--- config.mk ---
export PLATFORM = ihp-sg13g2
export DESIGN_NAME = uart_tx_arbiter
export DESIGN_NICKNAME = d
export VERILOG_FILES = /design/src/rtl/uart_arb_pkg.sv /design/src/rtl/uart_rr_pick.sv /design/src/rtl/uart_tx_arbiter.sv
export SDC_FILE = /design/constraint.sdc
export NUM_CORES = 1
export LEC_CHECK = 0
export BUFFER_PORTS_ARGS = -buffer_cell sg13g2_buf_2
export CORE_UTILIZATION = 41
export CTS_CLUSTER_DIAMETER = 30
export DETAILED_ROUTE_END_ITERATION = 12
export PLACE_DENSITY_LB_ADDON = 0.1
export SYNTH_ARGS = -nofsm -noshare
export SYNTH_HDL_FRONTEND = slang
export SYNTH_SLANG_ARGS = --single-unit
--- constraint.sdc ---
create_clock -name pclk_i -period 1 [get_ports pclk_i]
set_input_delay 0.15 -clock pclk_i [delete_from_list [all_inputs] [get_ports pclk_i]]
set_output_delay 0.15 -clock pclk_i [all_outputs]
set_load 0.02 [all_outputs]
--- src/rtl/uart_arb_pkg.sv ---
// Shared types and defaults for the UART TX/RX arbitration blocks.
package uart_arb_pkg;

  localparam int unsigned DefNumReq   = 4;
  localparam int unsigned DefMaxBurst = 4;

  typedef enum logic [1:0] {
    ARB_IDLE,
    ARB_LOAD,
    ARB_START,
    ARB_WAIT
  } arb_state_e;

endpackage

--- src/rtl/uart_rr_pick.sv ---
// Combinational rotate-priority picker: first set request above last_ptr_i, wrapping around.
module uart_rr_pick #(
  parameter int unsigned NumReq = 4,
  parameter int unsigned IdxW   = $clog2(NumReq)
) (
  input  logic [NumReq-1:0] req_i,
  input  logic [IdxW-1:0]   last_ptr_i,
  output logic [NumReq-1:0] pick_o,
  output logic [IdxW-1:0]   idx_o,
  output logic              any_o
);

  logic [IdxW-1:0] w_idx;

  // Scan from the farthest candidate down to the nearest so the nearest valid one wins.
  always_comb begin
    pick_o = '0;
    idx_o  = '0;
    any_o  = 1'b0;
    w_idx  = '0;
    for (int i = int'(NumReq); i >= 1; i--) begin
      w_idx = IdxW'((int'(last_ptr_i) + i) % int'(NumReq));
      if (req_i[w_idx]) begin
        pick_o        = '0;
        pick_o[w_idx] = 1'b1;
        idx_o         = w_idx;
        any_o         = 1'b1;
      end
    end
  end

endmodule

--- src/rtl/uart_tx_arbiter.sv ---
// Round-robin owner of the shared uart_tx: one byte per tx_en pulse, bursts up to MAX_BURST.
module uart_tx_arbiter
  import uart_arb_pkg::*;
#(
  parameter int unsigned NUM_REQ   = DefNumReq,
  parameter int unsigned MAX_BURST = DefMaxBurst
) (
  input  logic                 pclk_i,
  input  logic                 prst_ni,
  input  logic                 enable_i,
  input  logic [NUM_REQ-1:0]   req_valid_i,
  input  logic [NUM_REQ*8-1:0] req_data_i,
  input  logic [NUM_REQ-1:0]   req_last_i,
  output logic [NUM_REQ-1:0]   req_ready_o,
  output logic [NUM_REQ-1:0]   grant_o,
  output logic                 tx_en_o,
  output logic [7:0]           tx_data_o,
  input  logic                 tx_done_i,
  output logic                 busy_o,
  output logic [15:0]          byte_cnt_o
);

  localparam int unsigned IdxW   = $clog2(NUM_REQ);
  localparam int unsigned BurstW = $clog2(MAX_BURST + 1);
  localparam logic [BurstW-1:0] BurstMax = BurstW'(MAX_BURST);

  arb_state_e          r_state, w_state_next;
  logic [NUM_REQ-1:0]  r_grant;
  logic [IdxW-1:0]     r_gidx;
  logic [IdxW-1:0]     r_last_ptr;
  logic [BurstW-1:0]   r_burst_cnt;
  logic                r_last;
  logic [7:0]          r_tx_data;
  logic [15:0]         r_byte_cnt;
  logic [NUM_REQ-1:0]  r_ready;
  logic                r_tx_en;

  logic [NUM_REQ-1:0]  w_pick;
  logic [IdxW-1:0]     w_pick_idx;
  logic                w_pick_any;
  logic [7:0]          w_g_data;
  logic                w_g_last;
  logic                w_take;
  logic                w_release;
  logic [NUM_REQ-1:0]  w_ready_d;
  logic                w_tx_en_d;

  uart_rr_pick #(
    .NumReq (NUM_REQ),
    .IdxW   (IdxW)
  ) u_pick (
    .req_i      (req_valid_i),
    .last_ptr_i (r_last_ptr),
    .pick_o     (w_pick),
    .idx_o      (w_pick_idx),
    .any_o      (w_pick_any)
  );

  // Owner's lane, selected by the one-hot grant.
  always_comb begin
    w_g_data = '0;
    w_g_last = 1'b0;
    for (int unsigned r = 0; r < NUM_REQ; r++) begin
      if (r_grant[r]) begin
        w_g_data = req_data_i[8*r +: 8];
        w_g_last = req_last_i[r];
      end
    end
  end

  // Ready is registered ahead of LOAD, so a transfer needs both sides high in LOAD.
  assign w_take    = |(r_ready & req_valid_i & r_grant);
  assign w_release = r_last || (r_burst_cnt == BurstMax) || !enable_i;

  always_ff @(posedge pclk_i or negedge prst_ni) begin
    if (!prst_ni) begin
      r_state <= ARB_IDLE;
    end else begin
      r_state <= w_state_next;
    end
  end

  always_comb begin
    w_state_next = r_state;
    unique case (r_state)
      ARB_IDLE:  if (enable_i && w_pick_any) w_state_next = ARB_LOAD;
      ARB_LOAD:  w_state_next = w_take ? ARB_START : ARB_IDLE;
      ARB_START: w_state_next = ARB_WAIT;
      ARB_WAIT:  if (tx_done_i) w_state_next = w_release ? ARB_IDLE : ARB_LOAD;
      default:   w_state_next = ARB_IDLE;
    endcase
  end

  always_comb begin
    w_ready_d = '0;
    w_tx_en_d = 1'b0;
    unique case (r_state)
      ARB_IDLE:  if (w_state_next == ARB_LOAD) w_ready_d = w_pick;
      ARB_LOAD:  w_tx_en_d = w_take;
      ARB_WAIT:  if (w_state_next == ARB_LOAD) w_ready_d = r_grant & req_valid_i;
      default:   ;
    endcase
  end

  always_ff @(posedge pclk_i or negedge prst_ni) begin
    if (!prst_ni) begin
      r_grant     <= '0;
      r_gidx      <= '0;
      r_last_ptr  <= IdxW'(NUM_REQ - 1);
      r_burst_cnt <= '0;
      r_last      <= 1'b0;
      r_tx_data   <= '0;
      r_byte_cnt  <= '0;
      r_ready     <= '0;
      r_tx_en     <= 1'b0;
    end else begin
      r_ready <= w_ready_d;
      r_tx_en <= w_tx_en_d;
      unique case (r_state)
        ARB_IDLE: begin
          if (w_state_next == ARB_LOAD) begin
            r_grant     <= w_pick;
            r_gidx      <= w_pick_idx;
            r_burst_cnt <= '0;
          end
        end
        ARB_LOAD: begin
          if (w_take) begin
            r_tx_data   <= w_g_data;
            r_last      <= w_g_last;
            r_burst_cnt <= r_burst_cnt + 1'b1;
          end else begin
            r_last_ptr <= r_gidx;
            r_grant    <= '0;
          end
        end
        ARB_START: r_byte_cnt <= r_byte_cnt + 16'd1;
        ARB_WAIT: begin
          if (tx_done_i && w_release) begin
            r_last_ptr <= r_gidx;
            r_grant    <= '0;
          end
        end
        default: ;
      endcase
    end
  end

  assign req_ready_o = r_ready;
  assign grant_o     = r_grant;
  assign tx_en_o     = r_tx_en;
  assign tx_data_o   = r_tx_data;
  assign busy_o      = (r_state != ARB_IDLE);
  assign byte_cnt_o  = r_byte_cnt;

endmodule

# Word level (Yosys, flattened, before mapping)
# Index checks and enable logic that the tools add are counted.
[word_totals] latchBits=0 memories=0 elab_cells=111 out_inout_bits=34 in_bits=44 romBits=0 ram_bits=0 ff_bits=43
[op_classes] bitwise=3 n_shift=0 mux=55 n_reduce_logical=20 div=0 n_lt_le_gt_ge=8 n_eq_ne=9 addsub=6 mul=0
[op_table] op="2-to-1 mux 4 bit" n=9
[op_table] op="2-to-1 mux 8 bit" n=4
[op_table] op="2-to-1 mux 1 bit" n=18
[op_table] op="2-to-1 mux 2 bit" n=9
[op_table] op="adder 16 x 1 -> 16 bit, second input constant" n=1
[op_table] op="bitwise AND 4 bit" n=3
[op_table] op="less-than comparator 2 x 3 -> 1 bit, second input constant" n=4
[op_table] op="case mux 4 bit (3 select lines)" n=1
[op_table] op="binary-select mux 1 bit (select 2 bit)" n=4
[op_table] op="demux 1 bit (select 2 bit)" n=4
[op_table] op=">= comparator 2 x 1 -> 1 bit, second input constant" n=4
[op_table] op="!= test 2 bit, second input constant" n=4
[op_table] op="case mux 2 bit (4 select lines)" n=1
[op_table] op="case mux 4 bit (2 select lines)" n=1
[op_table] op="logical AND 1 bit" n=6
[op_table] op="2-to-1 mux 3 bit" n=2
[op_table] op="case mux 3 bit (2 select lines)" n=1
[op_table] op="AND reduction 3 bit" n=2
[op_table] op="nonzero test 2 bit" n=3
[op_table] op="adder 2 x 1 -> 2 bit, second input constant" n=2
[op_table] op="adder 2 bit, second input constant" n=2
[op_table] op="equality test 2 x 1 -> 1 bit, second input constant" n=2
[op_table] op="equality test 2 bit, second input constant" n=2
[op_table] op="case mux 2 bit (2 select lines)" n=1
[op_table] op="9 further kinds" n=11

# Logic depth before layout (Yosys ltp)
# Gate-level depths: netlist (run 1).
[depth] ltp_word=13 depth_mapped=6 ltp_nobuf=6

# Cells and area by module
# From an unflattened synthesis (run 1), not the netlist that was laid out.
[unflattened] cells_unflattened=246 area_unflattened_um2=4116.8
[modules_own_cells] mod="uart_tx_arbiter" n_inst=1 seq_area_each_um2=2106.5 cells_per_inst=216 area_each_um2=3833.8
[modules_own_cells] mod="uart_rr_pick" n_inst=1 seq_area_each_um2=0.0 cells_per_inst=30 area_each_um2=283.0

# Worst setup path before layout (run 1)
# No wires, ideal clock.
[synth_timing] path_kind="register to register" startpoint="reg r_byte_cnt[0], in the netlist byte_cnt_o[0]" endpoint="reg r_byte_cnt[12], in the netlist byte_cnt_o[12]" setup_ns=0.125 n_path_buf=0 stages_incl_launch_ff=6 slack_ns=-0.111 synth_period_minus_slack_ns=1.111 arrival_time_ns=0.987 required_ns=0.875 cell_sequence="dfrbpq_1 > nand3b_1 > or3_2 > nor3_2 > nand3_1 > xnor2_1"
[synth_between] elab_chain_cells=1
[synth_lines] element="from (decl)" line_no="uart_tx_arbiter.sv:34" rtl="logic [15:0] r_byte_cnt;"
[synth_lines] element="from (signal assigned)" line_no="uart_tx_arbiter.sv:137" rtl="ARB_START: r_byte_cnt <= r_byte_cnt + 16'd1;"
[synth_lines] element="adder 16 x 1 -> 16 bit" line_no="uart_tx_arbiter.sv:137"
# No other way between the ends.
# A chain may end at the register's enable or synchronous reset.

# Worst setup path after layout (run 1)
[layout_timing] startpoint="reg r_ready[3], in the netlist req_ready_o[3]" endpoint="reg r_last_ptr[0]"
[layout_between] elab_chain_cells=5
[layout_lines] element="from (decl)" line_no="uart_tx_arbiter.sv:35" rtl="logic [NUM_REQ-1:0] r_ready;"
[layout_lines] element="from (signal assigned)" line_no="uart_tx_arbiter.sv:117" rtl="r_ready <= w_ready_d;"
[layout_lines] element="bitwise AND 4 bit (2 in series)" line_no="uart_tx_arbiter.sv:72" rtl="assign w_take = |(r_ready & req_valid_i & r_grant);"
[layout_lines] element="OR reduction 4 bit" line_no="uart_tx_arbiter.sv:72"
[layout_lines] element="!= test 2 bit (no line)"
[layout_lines] element="AND reduction 3 bit (no line)"
[layout_lines] element="to (signal assigned)" line_no="uart_tx_arbiter.sv:109" rtl="r_last_ptr <= IdxW'(NUM_REQ - 1);"
[layout_lines] element="to (signal assigned)" line_no="uart_tx_arbiter.sv:133" rtl="r_last_ptr <= r_gidx;"
[layout_lines] element="to (signal assigned)" line_no="uart_tx_arbiter.sv:140" rtl="r_last_ptr <= r_gidx;"
[layout_lines] element="to (decl)" line_no="uart_tx_arbiter.sv:30" rtl="logic [IdxW-1:0] r_last_ptr;"
# No other way between the ends.

==> results of run 1 <==
==> synth_stat cells, drive strengths merged, types with 7 or more instances <==
| cell | n |
|---|---|
| a221oi | 10 |
| nor2 | 12 |
| o21ai | 22 |
| a21oi | 16 |
| buf | 12 |
| inv | 13 |
| nor3 | 15 |
| nand4 | 7 |
| nand3 | 12 |
| xnor2 | 12 |
| dfrbpq | 43 |
| nand2 | 27 |
| nor2b | 10 |
==> flip-flops by register name, indices dropped and copies added, names as in the netlist, 2 cells and up <==
| name | cells |
|---|---|
| byte_cnt_o | 16 |
| tx_data_o | 8 |
| grant_o | 4 |
| req_ready_o | 4 |
| r_burst_cnt | 3 |
| r_gidx | 2 |
| r_last_ptr | 2 |
| r_state | 2 |
==> layout by cell type (no fill, tap or decap), drive strengths merged <==
cell,count
or3,1
nand4,7
nor3,15
nand2,27
nand3b,2
mux2,3
dfrbpq,43
and3,3
nor4,2
o21ai,22
buf,165
a22oi,3
xnor2,12
inv,18
xor2,4
nand3,12
a221oi,10
and2,1
a21o,4
nor2,12
or2,3
nand2b,1
and4,2
or4,2
nor2b,10
a21oi,16
==> cell families (layout without fill, tap and decap cells) <==
family,after synthesis,after routing,share of synthesized area
simple gates,100,100,0.2252
compound gates,55,55,0.1414
flops,43,43,0.5197
buf+inv,25,183,0.04297
xor+xnor,16,16,0.05730
mux,3,3,0.01343
==> cell type report <==
| type | count | area (um2) |
|---|---|---|
| fillers | 514 | 3681 |
| flip-flops and latches | 43 | 2119 |
| multi-input cells | 174 | 1847 |
| repair buffers | 156 | 1462 |
| clock buffers | 9 | 130.6 |
| inverters | 13 | 76.20 |
| clock inverters | 5 | 27.22 |
==> tightest hold or removal path, delay by kind of cell <==
family,cells,cell delay (ps)
AO/OA/AOI/OAI,2,120
buffers and inverters,1,60
==> worst max path at each step <==
| stage | to | cells past startpoint | slack (ps) | start |
|---|---|---|---|---|
| 6_report | r_last_ptr[0]$_DFFE_PN1P_ | 6 | 2 | req_ready_o[3]$_DFF_PN0_ |
| 2_1_floorplan | byte_cnt_o[12]$_DFFE_PN0P_ | 6 | -80 | r_state[1]$_DFF_PN0_ |
| 4_1_cts | byte_cnt_o[15]$_DFFE_PN0P_ | 5 | -10 | r_state[1]$_DFF_PN0_ |
| 3_3_place_gp | req_ready_o[2]$_DFF_PN0_ | 5 | -70 | req_valid_i[0] |
| 3_5_place_dp | byte_cnt_o[8]$_DFFE_PN0P_ | 5 | -80 | r_state[1]$_DFF_PN0_ |
| 5_1_grt | byte_cnt_o[15]$_DFFE_PN0P_ | 5 | -80 | r_state[1]$_DFF_PN0_ |
==> stage by stage <==
step                TNS, ps  power, W
finish                    0  0.004942
global route         -738.6  0.005194
CTS                  -11.54  0.004846
detailed placement   -747.1  0.004089
global placement     -347.5  0.004080
floorplan            -239.2  0.003561
==> where the power goes <==
group | internal [W] | switching, W | total (W)
Combinational | 0.000606 | 0.000718 | 0.00132
Sequential | 0.00274 | 0.000126 | 0.00286
Clock | 0.000346 | 0.000407 | 0.000753
Total | 0.00369 | 0.00125 | 0.00494
==> metal layers <==
metal,track usage,vias up
Metal2,0.1875,1014
Metal3,0.1087,45
Metal1,-,1211
Metal5,0,-
Metal4,0,0
==> repair_timing <==
item	in CTS	in global routing
hold endpoints to repair	0	0
pin swaps	5	18
endpoints found under the setup margin	25	34
gates resized for setup	8	33
cloned	0	0
setup buffers	3	7
==> results by group, run 1 <==
Status
  • Outcome: complete, no violations

STA
  • Fmax achieved: 1002 MHz
  • Period utilization: 0.9977
  • Finish-stage setup viols: 0
  • Setup repair after global routing missed its margin: yes
  • Worst-margin pin slew: 231.3 ps
  • Max_slew headroom: 0.9077
  • Final slew viol count: 0
  • Final Skew: 3.574 ps
  • Fin worst setup slack: 2.267 ps
  • Max-fanout violation count: 0
  • Tmin final: 997.7 ps
  • Hold WS: 131.9 ps
  • Final hold viol count: 0

Synthesis
  • Seq/Total Area, Yosys: 0.5197
  • Top_reg_cell synth: dfrbpq_1
  • Synthesized flop and latch total: 43
  • Synth cell types: 28
  • Area contributors post-synth: dfrbpq_1 (52%), o21ai_1 (4.9%), nand2_1 (4.8%)
  • Syn Nets: 286
  • Yosys top cell by area: dfrbpq_1
  • Synth Instances: 242
  • Syn_area_per_cell: 16.75 um2
  • Area share of the largest cell type after synthesis: 0.5197
  • Synthesis warning total: 1
  • Netlist Area Pre-Place: 4053 um2

GRT
  • First-pass GRT wire length: 14460 um
  • Antenna violations before repair: 0
  • GR Util All Layers: 0.07174
  • Gr ovfl total: 0
  • Vias in the first global route: 2282
  • Largest net degree at the start of global routing: 9

Floorplanning
  • Die height: 134.4 um
  • I/O Pins: 78
  • Starting density of the core: 0.4338
  • Die area: 18070 um2
  • Core Region: 9344 um2
  • Die width: 134.4 um
  • Rows: 25
  • Well Taps: 0

Routing
  • DRT iter0 DRCs: 134
  • Final ANT Viol Nets: 0
  • Routed WL per cell: 23.81 um
  • DRC Markers: 0
  • Drt first pass iters: 4
  • Vias: 2270
  • Wl on Metal2: 5303 um
  • Max layer used: Metal4
  • Total wire length: 9523 um
  • Via/cell ratio: 5.675
  • Metal3 wire len: 4071 um
  • Metal4 wire length: 148 um

Clock network
  • Root Driver: buf_4
  • CTS Sinks: 43
  • TritonCTS buffer count: 9
  • CTS tree: done
  • Reg clk slew, reported paths: 50 ps
  • H-tree Lvls: 3
  • Hold-fix buffer count after cts: 0
  • Max clock buf depth: 2
  • Worst-Skew Late Latency: 230 ps

Worst hold path
  • Hold_sp: req_data_i[25]
  • End of the worst hold path: tx_data_o[1]$_DFFE_PN0P_
  • Hold Path Class: in -> reg
  • Hold depth: 3

Critical path
  • R2R cell count: 6
  • FF-to-FF setup slack: 2 ps
  • CP endpoint kind: flop
  • Delay-heaviest family, CP: simple AND/OR/NAND/NOR gates
  • Crit Path Max Fanout: 4
  • Required @ worst endpoint: 1110 ps
  • Slowest cell on crit path: dfrbpq_2
  • Reg-to-Reg End: r_last_ptr[0]$_DFFE_PN1P_
  • Crit path kind: reg -> reg
  • CP bufs+invs: 1
  • Most common cell type on the critical path: nand3_1
  • Critical Path AT: 1110 ps
  • Crit-path max cell delay: 190 ps
  • Setup crit start kind: flop
  • Worst-path cell chain: nand3_1, nand4_1, nand2_2, buf_8, nand3_1, mux2_1
  • Worst R2R Start: req_ready_o[3]$_DFF_PN0_

Final layout
  • Nets: 441
  • Share of layout cells above drive strength 1: 0.3375
  • Final Util: 0.6060
  • Final instance area: 5663 um2
  • N_diodes: 0
  • Syn-to-layout area delta: 39.70%
  • Fin cells: 400

Placement
  • Placed insts: 376
  • Dpl cell area: 5229 um2
  • Routability cong.: 0.4708
  • Pre-CTS WS: -75.85 ps
  • Detailed placement HPWL: 7513 um
  • Port Buffers: 77

Power and ir drop
  • Power Density: 872.7 nW/um2
  • Leakage: 262.3 nW
  • Max VDD drop: 0.009745 V

Flow run
  • Max-Cap Viols: 0
No activity file was read; power rests on OpenSTA's default activity.
==> inputs of run 2 (changes only) <==
--- a/config.mk
+++ b/config.mk
@@ -9,7 +9,7 @@
 export CORE_UTILIZATION = 41
 export CTS_CLUSTER_DIAMETER = 30
 export DETAILED_ROUTE_END_ITERATION = 12
-export PLACE_DENSITY_LB_ADDON = 0.1
+export PLACE_DENSITY_LB_ADDON = 0.2
 export SYNTH_ARGS = -nofsm -noshare
 export SYNTH_HDL_FRONTEND = slang
 export SYNTH_SLANG_ARGS = --single-unit
==> run 2 against run 1 <==
  * The run now ends with negative setup slack unresolved
  * Total power decreased by 0.55%
  * First-iteration DRC count unchanged
  * Die area unchanged
  * Sequential share of layout area decreased by 0.052 points
  * Cell count increased by 1.0%
  * Via count decreased by 0.75%
  * Combinational power about the same
  * Register-to-register slack got worse by 20 ps
  * Wire length decreased by 2.4%
==> results by group, run 2 (synthesized netlist as in run 1, its figures left out) <==
Routing
  • Routed WL per cell: 23.01 um (was 23.81 um)
  • Max layer used: Metal4 (unchanged)
  • DRT iter0 DRCs: 134 (unchanged)
  • Via/cell ratio: 5.577 (was 5.675)
  • Wl on Metal2: 5314 um (was 5303 um)
  • Total wire length: 9297 um (was 9523 um)
  • Metal4 wire length: 213 um (was 148 um)
  • Final ANT Viol Nets: 0 (unchanged)
  • DRC Markers: 0 (unchanged)
  • Vias: 2253 (was 2270)
  • Metal3 wire len: 3769 um (was 4071 um)
  • Drt first pass iters: 4 (unchanged)

GRT
  • Vias in the first global route: 2262 (was 2282)
  • First-pass GRT wire length: 14310 um (was 14460 um)
  • Gr ovfl total: 0 (unchanged)
  • GR Util All Layers: 0.07078 (was 0.07174)
  • Largest net degree at the start of global routing: 9 (unchanged)
  • Antenna violations before repair: 0 (unchanged)

STA
  • Final Skew: 3.926 ps (was 3.574 ps)
  • Final hold viol count: 0 (unchanged)
  • Setup repair after global routing missed its margin: yes (unchanged)
  • Tmin final: 1021 ps (was 997.7 ps)
  • Setup tns final: -75.34 ps (was 0 ps)
  • Worst-margin pin slew: 226.9 ps (was 231.3 ps)
  • Fmax achieved: 979.8 MHz (was 1002 MHz)
  • Max_slew headroom: 0.9095 (was 0.9077)
  • Period utilization: 1.021 (was 0.9977)
  • Fin worst setup slack: -20.57 ps (was 2.267 ps)
  • Max-fanout violation count: 0 (unchanged)
  • Finish-stage setup viols: 7 (was 0)
  • Final slew viol count: 0 (unchanged)

Placement
  • Detailed placement HPWL: 7458 um (was 7513 um)
  • Port Buffers: 77 (unchanged)
  • Pre-CTS WS: -74.12 ps (was -75.85 ps)
  • Placed insts: 372 (was 376)
  • Routability cong.: 0.4716 (was 0.4708)

Critical path
  • Slowest cell on crit path: or3_2 (was dfrbpq_2)
  • Crit Path Max Fanout: 4 (unchanged)
  • Worst R2R Start: r_state[0]$_DFF_PN0_ (was req_ready_o[3]$_DFF_PN0_)
  • Setup crit start kind: flop (unchanged)
  • Crit path kind: reg -> reg (unchanged)
  • Critical Path AT: 1130 ps (was 1110 ps)
  • CP endpoint kind: flop (unchanged)
  • R2R cell count: 5 (was 6)
  • Required @ worst endpoint: 1110 ps (about the same)
  • Reg-to-Reg End: byte_cnt_o[12]$_DFFE_PN0P_ (was r_last_ptr[0]$_DFFE_PN1P_)
  • Crit-path max cell delay: 220 ps (was 190 ps)
  • FF-to-FF setup slack: -20 ps (was 2 ps)
  • Worst-path cell chain: nand3b_1, or3_2, nor3_2, nand3_1, xnor2_1 (was nand3_1, nand4_1, nand2_2, buf_8, nand3_1, mux2_1)

Clock network
  • TritonCTS buffer count: 9 (unchanged)
  • Worst-Skew Late Latency: 230 ps (about the same)
  • Root Driver: buf_4 (unchanged)
  • CTS Sinks: 43 (unchanged)
  • Reg clk slew, reported paths: 40 ps (was 50 ps)
  • Max clock buf depth: 2 (unchanged)
  • H-tree Lvls: 3 (unchanged)
  • CTS tree: done (unchanged)
  • Hold-fix buffer count after cts: 0 (unchanged)

Power and ir drop
  • Leakage: 260.6 nW (was 262.3 nW)
  • Power Density: 868.2 nW/um2 (was 872.7 nW/um2)
  • Pwr Total: 0.004915 W (was 0.004942 W)
  • Max VDD drop: 0.009066 V (was 0.009745 V)

Status
  • Outcome: finished, violations left (was complete, no violations)
  • Failing checks: negative setup slack

Final layout
  • Fin cells: 404 (was 400)
  • Most frequent cells in the layout: buf_2 (93), buf_1 (56), dfrbpq_1 (38), nand2_1 (24), o21ai_1 (22) (was buf_2 (89), buf_1 (55), dfrbpq_1 (36), nand2_1 (24), o21ai_1 (22))
  • Nets: 445 (was 441)
  • Syn-to-layout area delta: 39.66% (was 39.70%)
  • Most common cell after layout, fill and taps aside: buf_2 (unchanged)
  • Share of layout cells above drive strength 1: 0.3441 (was 0.3375)
  • Largest register FFs: 16 (unchanged)
  • N_diodes: 0 (unchanged)

Worst hold path
  • Hold_sp: req_data_i[26] (was req_data_i[25])
  • Hold Path Class: in -> reg (unchanged)
  • Hold depth: 3 (unchanged)
  • End of the worst hold path: tx_data_o[2]$_DFFE_PN0P_ (was tx_data_o[1]$_DFFE_PN0P_)

Floorplanning
  • Rows: 25 (unchanged)
  • Die height: 134.4 um (unchanged)
  • Well Taps: 0 (unchanged)
  • Die area: 18070 um2 (unchanged)
  • Core Region: 9344 um2 (unchanged)
  • I/O Pins: 78 (unchanged)
  • Starting density of the core: 0.4338 (unchanged)
  • Die width: 134.4 um (unchanged)

Flow run
  • Max-Cap Viols: 0 (unchanged)
run 2: metal layers:
layer   track usage  vias to the layer above
Metal1            -                     1216
Metal2       0.1909                      991
Metal3       0.1027                       46
Metal4            0                        0
Metal5            0                        -
run 2: worst max-delay path by stage:
stage                               startpoint                          to  slack, ps
final                     r_state[0]$_DFF_PN0_  byte_cnt_o[12]$_DFFE_PN0P_        -20
after global routing      r_state[1]$_DFF_PN0_  byte_cnt_o[13]$_DFFE_PN0P_       -100
after CTS                 r_state[1]$_DFF_PN0_  byte_cnt_o[15]$_DFFE_PN0P_        -30
after detailed placement  r_state[1]$_DFF_PN0_   byte_cnt_o[8]$_DFFE_PN0P_        -70
after global placement    r_state[1]$_DFF_PN0_  byte_cnt_o[15]$_DFFE_PN0P_        -40
after floorplan           r_state[1]$_DFF_PN0_  byte_cnt_o[12]$_DFFE_PN0P_        -80
run 2: cell type report:
cell class	count	area, um2
Clock buffer	9	130.6
Clock inverter	5	27.22
Fill cell	517	3683
Inverter	13	79.83
Multi-Input combinational cell	174	1862
Sequential cell	43	2116
Timing Repair Buffer	160	1446
run 2: stage by stage:
step	cell area (um2)	hold WS [ps]	utilization
floorplan	4055	247.0	-
global placement	5176	271.1	0.5540
detailed placement	5176	272.4	0.5540
CTS	5378	133.2	0.5755
global route	5661	130.7	0.6058
finish	5661	137.4	0.6058
run 2: power breakdown:
part / internal [W] / switching [W] / total (W)
combinational: 0.000607 / 0.000722 / 0.00133
clock: 0.000345 / 0.000375 / 0.000720
sequential: 0.00274 / 0.000128 / 0.00287
run 2: what timing repair did:
| action | in CTS | in global routing |
|---|---|---|
| setup buffers | 3 | 15 |
| pin swaps | 7 | 20 |
| setup endpoints to repair | 14 | 35 |
| gates resized for setup | 6 | 42 |
run 2: worst max-delay path: cells and delay by family, from the launching register on:
kind | cells | cell delay, ps
flip-flops | 1 | 190
XOR/XNOR | 1 | 110
AND/OR/NAND/NOR | 4 | 600
==> inputs of run 3 (changes only) <==
--- a/config.mk
+++ b/config.mk
@@ -12,4 +12,5 @@
 export PLACE_DENSITY_LB_ADDON = 0.2
 export SYNTH_ARGS = -nofsm -noshare
 export SYNTH_HDL_FRONTEND = slang
+export SYNTH_HIERARCHICAL = 1
 export SYNTH_SLANG_ARGS = --single-unit
==> run 3 against run 2 <==
  * The flow still finishes with violations (negative setup slack)
  * Total power grew 20%
  * Setup slack better by 1.4 ps
  * Critical endpoint is now byte_cnt_o[13]$_DFFE_PN0P_
  * First-iteration DRC count is 19% lower
==> results by group, run 3 <==
Status
  • Outcome: finished, violations left (unchanged)
  • Failing checks: negative setup slack (unchanged)

Worst hold path
  • Hold_sp: req_data_i[30] (was req_data_i[26])
  • Hold Path Class: in -> reg (unchanged)
  • End of the worst hold path: tx_data_o[6]$_DFFE_PN0P_ (was tx_data_o[2]$_DFFE_PN0P_)
  • Hold depth: 3 (unchanged)

Synthesis
  • Synthesized flop and latch total: 43 (unchanged)
  • Syn Nets: 290 (was 286)
  • Netlist Area Pre-Place: 4117 um2 (was 4053 um2)
  • Syn_area_per_cell: 16.74 um2 (was 16.75 um2)
  • Synth cell types: 29 (was 28)
  • Compound-Gate Fraction of Synth Area: 0.1318 (was 0.1414)
  • Largest family of logic cells by synthesized area: simple AND/OR/NAND/NOR gates (unchanged)
  • Synthesis warning total: 4 (was 1)
  • XOR/XNOR Fraction of Synth Area: 0.05641 (was 0.05730)
  • Post-synthesis simple-gate area fraction: 0.2336 (was 0.2252)
  • Top_reg_cell synth: dfrbpq_1 (unchanged)
  • Count leader, synth: dfrbpq_1 (unchanged)
  • Post-synthesis mux area share: 0.02204 (was 0.01343)
  • Post-synth top cells: dfrbpq_1 (43), nand2_1 (31), o21ai_1 (19), a21oi_1 (18), nor2b_1 (15) (was dfrbpq_1 (43), nand2_1 (27), o21ai_1 (22), a21oi_1 (16))
  • Synth Instances: 246 (was 242)
  • Yosys top cell by area: dfrbpq_1 (unchanged)
  • Area share of the largest cell type after synthesis: 0.5117 (was 0.5197)
  • Seq/Total Area, Yosys: 0.5117 (was 0.5197)
  • Area contributors post-synth: dfrbpq_1 (51%), nand2_1 (5.5%), xnor2_1 (4.2%) (was dfrbpq_1 (52%), o21ai_1 (4.9%), nand2_1 (4.8%))

GRT
  • First-pass GRT wire length: 14260 um (was 14310 um)
  • Largest net degree at the start of global routing: 9 (unchanged)
  • Antenna violations before repair: 0 (unchanged)
  • Gr ovfl total: 0 (unchanged)
  • GR Util All Layers: 0.06906 (was 0.07078)
  • Vias in the first global route: 2252 (was 2262)

STA
  • Max-fanout violation count: 0 (unchanged)
  • Period utilization: 1.019 (was 1.021)
  • Hold WS: 140.7 ps (was 137.4 ps)
  • Fmax achieved: 981.2 MHz (was 979.8 MHz)
  • Setup repair after global routing missed its margin: yes (unchanged)
  • Final Skew: 4.242 ps (was 3.926 ps)
  • Fin worst setup slack: -19.15 ps (was -20.57 ps)
  • Max_slew headroom: 0.9155 (was 0.9095)
  • Final hold viol count: 0 (unchanged)
  • Tmin final: 1019 ps (was 1021 ps)
  • Final slew viol count: 0 (unchanged)
  • Finish-stage setup viols: 4 (was 7)
  • Worst-margin pin slew: 212.0 ps (was 226.9 ps)

Critical path
  • Crit-path max cell delay: 190 ps (was 220 ps)
  • Worst R2R Start: byte_cnt_o[2]$_DFFE_PN0P_ (was r_state[0]$_DFF_PN0_)
  • Required @ worst endpoint: 1100 ps (was 1110 ps)
  • Crit path kind: reg -> reg (unchanged)
  • Worst-path cell chain: nand2_1, nor4_2, and2_2, nand4_1, xnor2_1 (was nand3b_1, or3_2, nor3_2, nand3_1, xnor2_1)
  • Critical Path AT: 1120 ps (was 1130 ps)
  • CP bufs+invs: 0 (unchanged)
  • CP endpoint kind: flop (unchanged)
  • Crit Path Max Fanout: 6 (was 4)
  • Reg-to-Reg End: byte_cnt_o[13]$_DFFE_PN0P_ (was byte_cnt_o[12]$_DFFE_PN0P_)
  • R2R cell count: 5 (unchanged)
  • FF-to-FF setup slack: -20 ps (about the same)
  • Slowest cell on crit path: dfrbpq_1 (was or3_2)
  • Setup crit start kind: flop (unchanged)
  • Delay-heaviest family, CP: simple AND/OR/NAND/NOR gates (unchanged)

Routing
  • Final ANT Viol Nets: 0 (unchanged)
  • Via/cell ratio: 5.372 (was 5.577)
  • Routed WL per cell: 23.17 um (was 23.01 um)
  • Total wire length: 9222 um (was 9297 um)
  • DRC Markers: 0 (unchanged)
  • DRT iter0 DRCs: 108 (was 134)
  • Vias: 2138 (was 2253)
  • Drt first pass iters: 4 (unchanged)

Floorplanning
  • Die width: 135.2 um (was 134.4 um)
  • Die area: 18280 um2 (was 18070 um2)
  • Die height: 135.2 um (was 134.4 um)
  • Core Region: 9812 um2 (was 9344 um2)
  • Rows: 26 (was 25)
  • I/O Pins: 78 (unchanged)
  • Starting density of the core: 0.4196 (was 0.4338)
  • Well Taps: 0 (unchanged)

Placement
  • Placed insts: 375 (was 372)
  • Port Buffers: 77 (unchanged)
  • Routability cong.: 0.4550 (was 0.4716)
  • Pre-CTS WS: -68.45 ps (was -74.12 ps)
  • Detailed placement HPWL: 7583 um (was 7458 um)

Flow run
  • Max-Cap Viols: 0 (unchanged)

Final layout
  • Most common cell after layout, fill and taps aside: buf_2 (unchanged)
  • Most frequent cells in the layout: buf_2 (86), buf_1 (50), dfrbpq_1 (33), nand2_1 (25), o21ai_1 (19) (was buf_2 (93), buf_1 (56), dfrbpq_1 (38), nand2_1 (24), o21ai_1 (22))
  • Nets: 437 (was 445)
  • Fin cells: 398 (was 404)
  • Syn-to-layout area delta: 37.42% (was 39.66%)
  • Largest register FFs: 16 (unchanged)
  • Final Util: 0.5766 (was 0.6058)
  • N_diodes: 0 (unchanged)
  • Share of layout cells above drive strength 1: 0.3492 (was 0.3441)

Clock network
  • Root Driver: buf_4 (unchanged)
  • Worst-Skew Late Latency: 220 ps (was 230 ps)
  • Reg clk slew, reported paths: 50 ps (was 40 ps)
  • TritonCTS buffer count: 9 (unchanged)
  • CTS Sinks: 43 (unchanged)
  • CTS tree: done (unchanged)
  • Max clock buf depth: 2 (unchanged)
  • H-tree Lvls: 3 (unchanged)

Power and ir drop
  • Leakage: 288.8 nW (was 260.6 nW)
  • Switching part of the total power: 0.2747 (was 0.2492)
  • Internal: 0.004264 W (was 0.003690 W)
  • Power Density: 1039 nW/um2 (was 868.2 nW/um2)
  • Sw Pwr: 0.001615 W (was 0.001225 W)
  • Comb power frac: 0.355 (was 0.270)
  • Clock power frac: 0.127 (was 0.147)
  • Seq pwr share: 0.519 (was 0.583)
  • Max VDD drop: 0.01218 V (was 0.009066 V)
==> run 3: worst max path at each step <==
stage | cells past startpoint | endpoint | from
after floorplan | 7 | byte_cnt_o[10]$_DFFE_PN0P_ | r_state[1]$_DFF_PN0_
final | 5 | byte_cnt_o[13]$_DFFE_PN0P_ | byte_cnt_o[2]$_DFFE_PN0P_
after global routing | 5 | byte_cnt_o[13]$_DFFE_PN0P_ | byte_cnt_o[2]$_DFFE_PN0P_
after CTS | 5 | byte_cnt_o[13]$_DFFE_PN0P_ | r_state[0]$_DFF_PN0_
after detailed placement | 5 | byte_cnt_o[13]$_DFFE_PN0P_ | r_state[1]$_DFF_PN0_
after global placement | 7 | r_burst_cnt[2]$_DFFE_PN0P_ | r_state[0]$_DFF_PN0_
==> run 3: area by class of cell <==
type	count	area [um2]
Multi-Input combinational cell	179	1892
Sequential cell	43	2125
Inverter	14	79.83
Timing Repair Buffer	146	1388
Fill cell	573	4155
Clock buffer	11	145.2
Clock inverter	5	27.22
==> run 3: repair_timing <==
item,in CTS,in global routing
setup buffers,2,6
hold endpoints to repair,0,0
hold buffers,0,0
setup endpoints to repair,26,35
pin swaps,8,10
gates resized for setup,14,22
==> run 3: cells by family after synthesis <==
logic type / after synthesis
xor gates and xnor gates: 16
AOI/OAI and AO/OA: 52
DFF: 43
buffers and inverters: 24
and+or+nand+nor: 106
muxes: 5
==> run 3: metrics by stage <==
stage               power [W]  setup TNS (ps)  cell area, um2
global route         0.006237           -1194            5657
detailed placement   0.004986          -721.8            5265
global placement     0.004957          -185.9            5265
finish               0.005879          -35.56            5657
CTS                  0.005786          -58.48            5492
floorplan            0.004200          -688.3            4135
==> run 3: power by group through the flow <==
stage / sequential, W / clock [W] / combinational (W)
6_report: 0.00305 / 0.000745 / 0.00208
5_1_grt: 0.00308 / 0.000850 / 0.00231
4_1_cts: 0.00305 / 0.000776 / 0.00196
3_5_place_dp: 0.00308 / 0 / 0.00191
3_3_place_gp: 0.00307 / 0 / 0.00188
2_1_floorplan: 0.00322 / 0 / 0.000981
==> run 3: tightest hold or removal path, cell delays in order <==
cell,delay (ps)
buf_2,60
a21oi_1,70
o21ai_1,50
==> run 3: metal layers <==
layer	vias to the layer above	routed length (um)	global-route usage	part of all wire
Metal4	0	158	0	0.017
Metal5	-	0	0	0
Metal2	911	5056	0.1764	0.55
Metal1	1198	-	-	-
Metal3	29	4008	0.1077	0.43
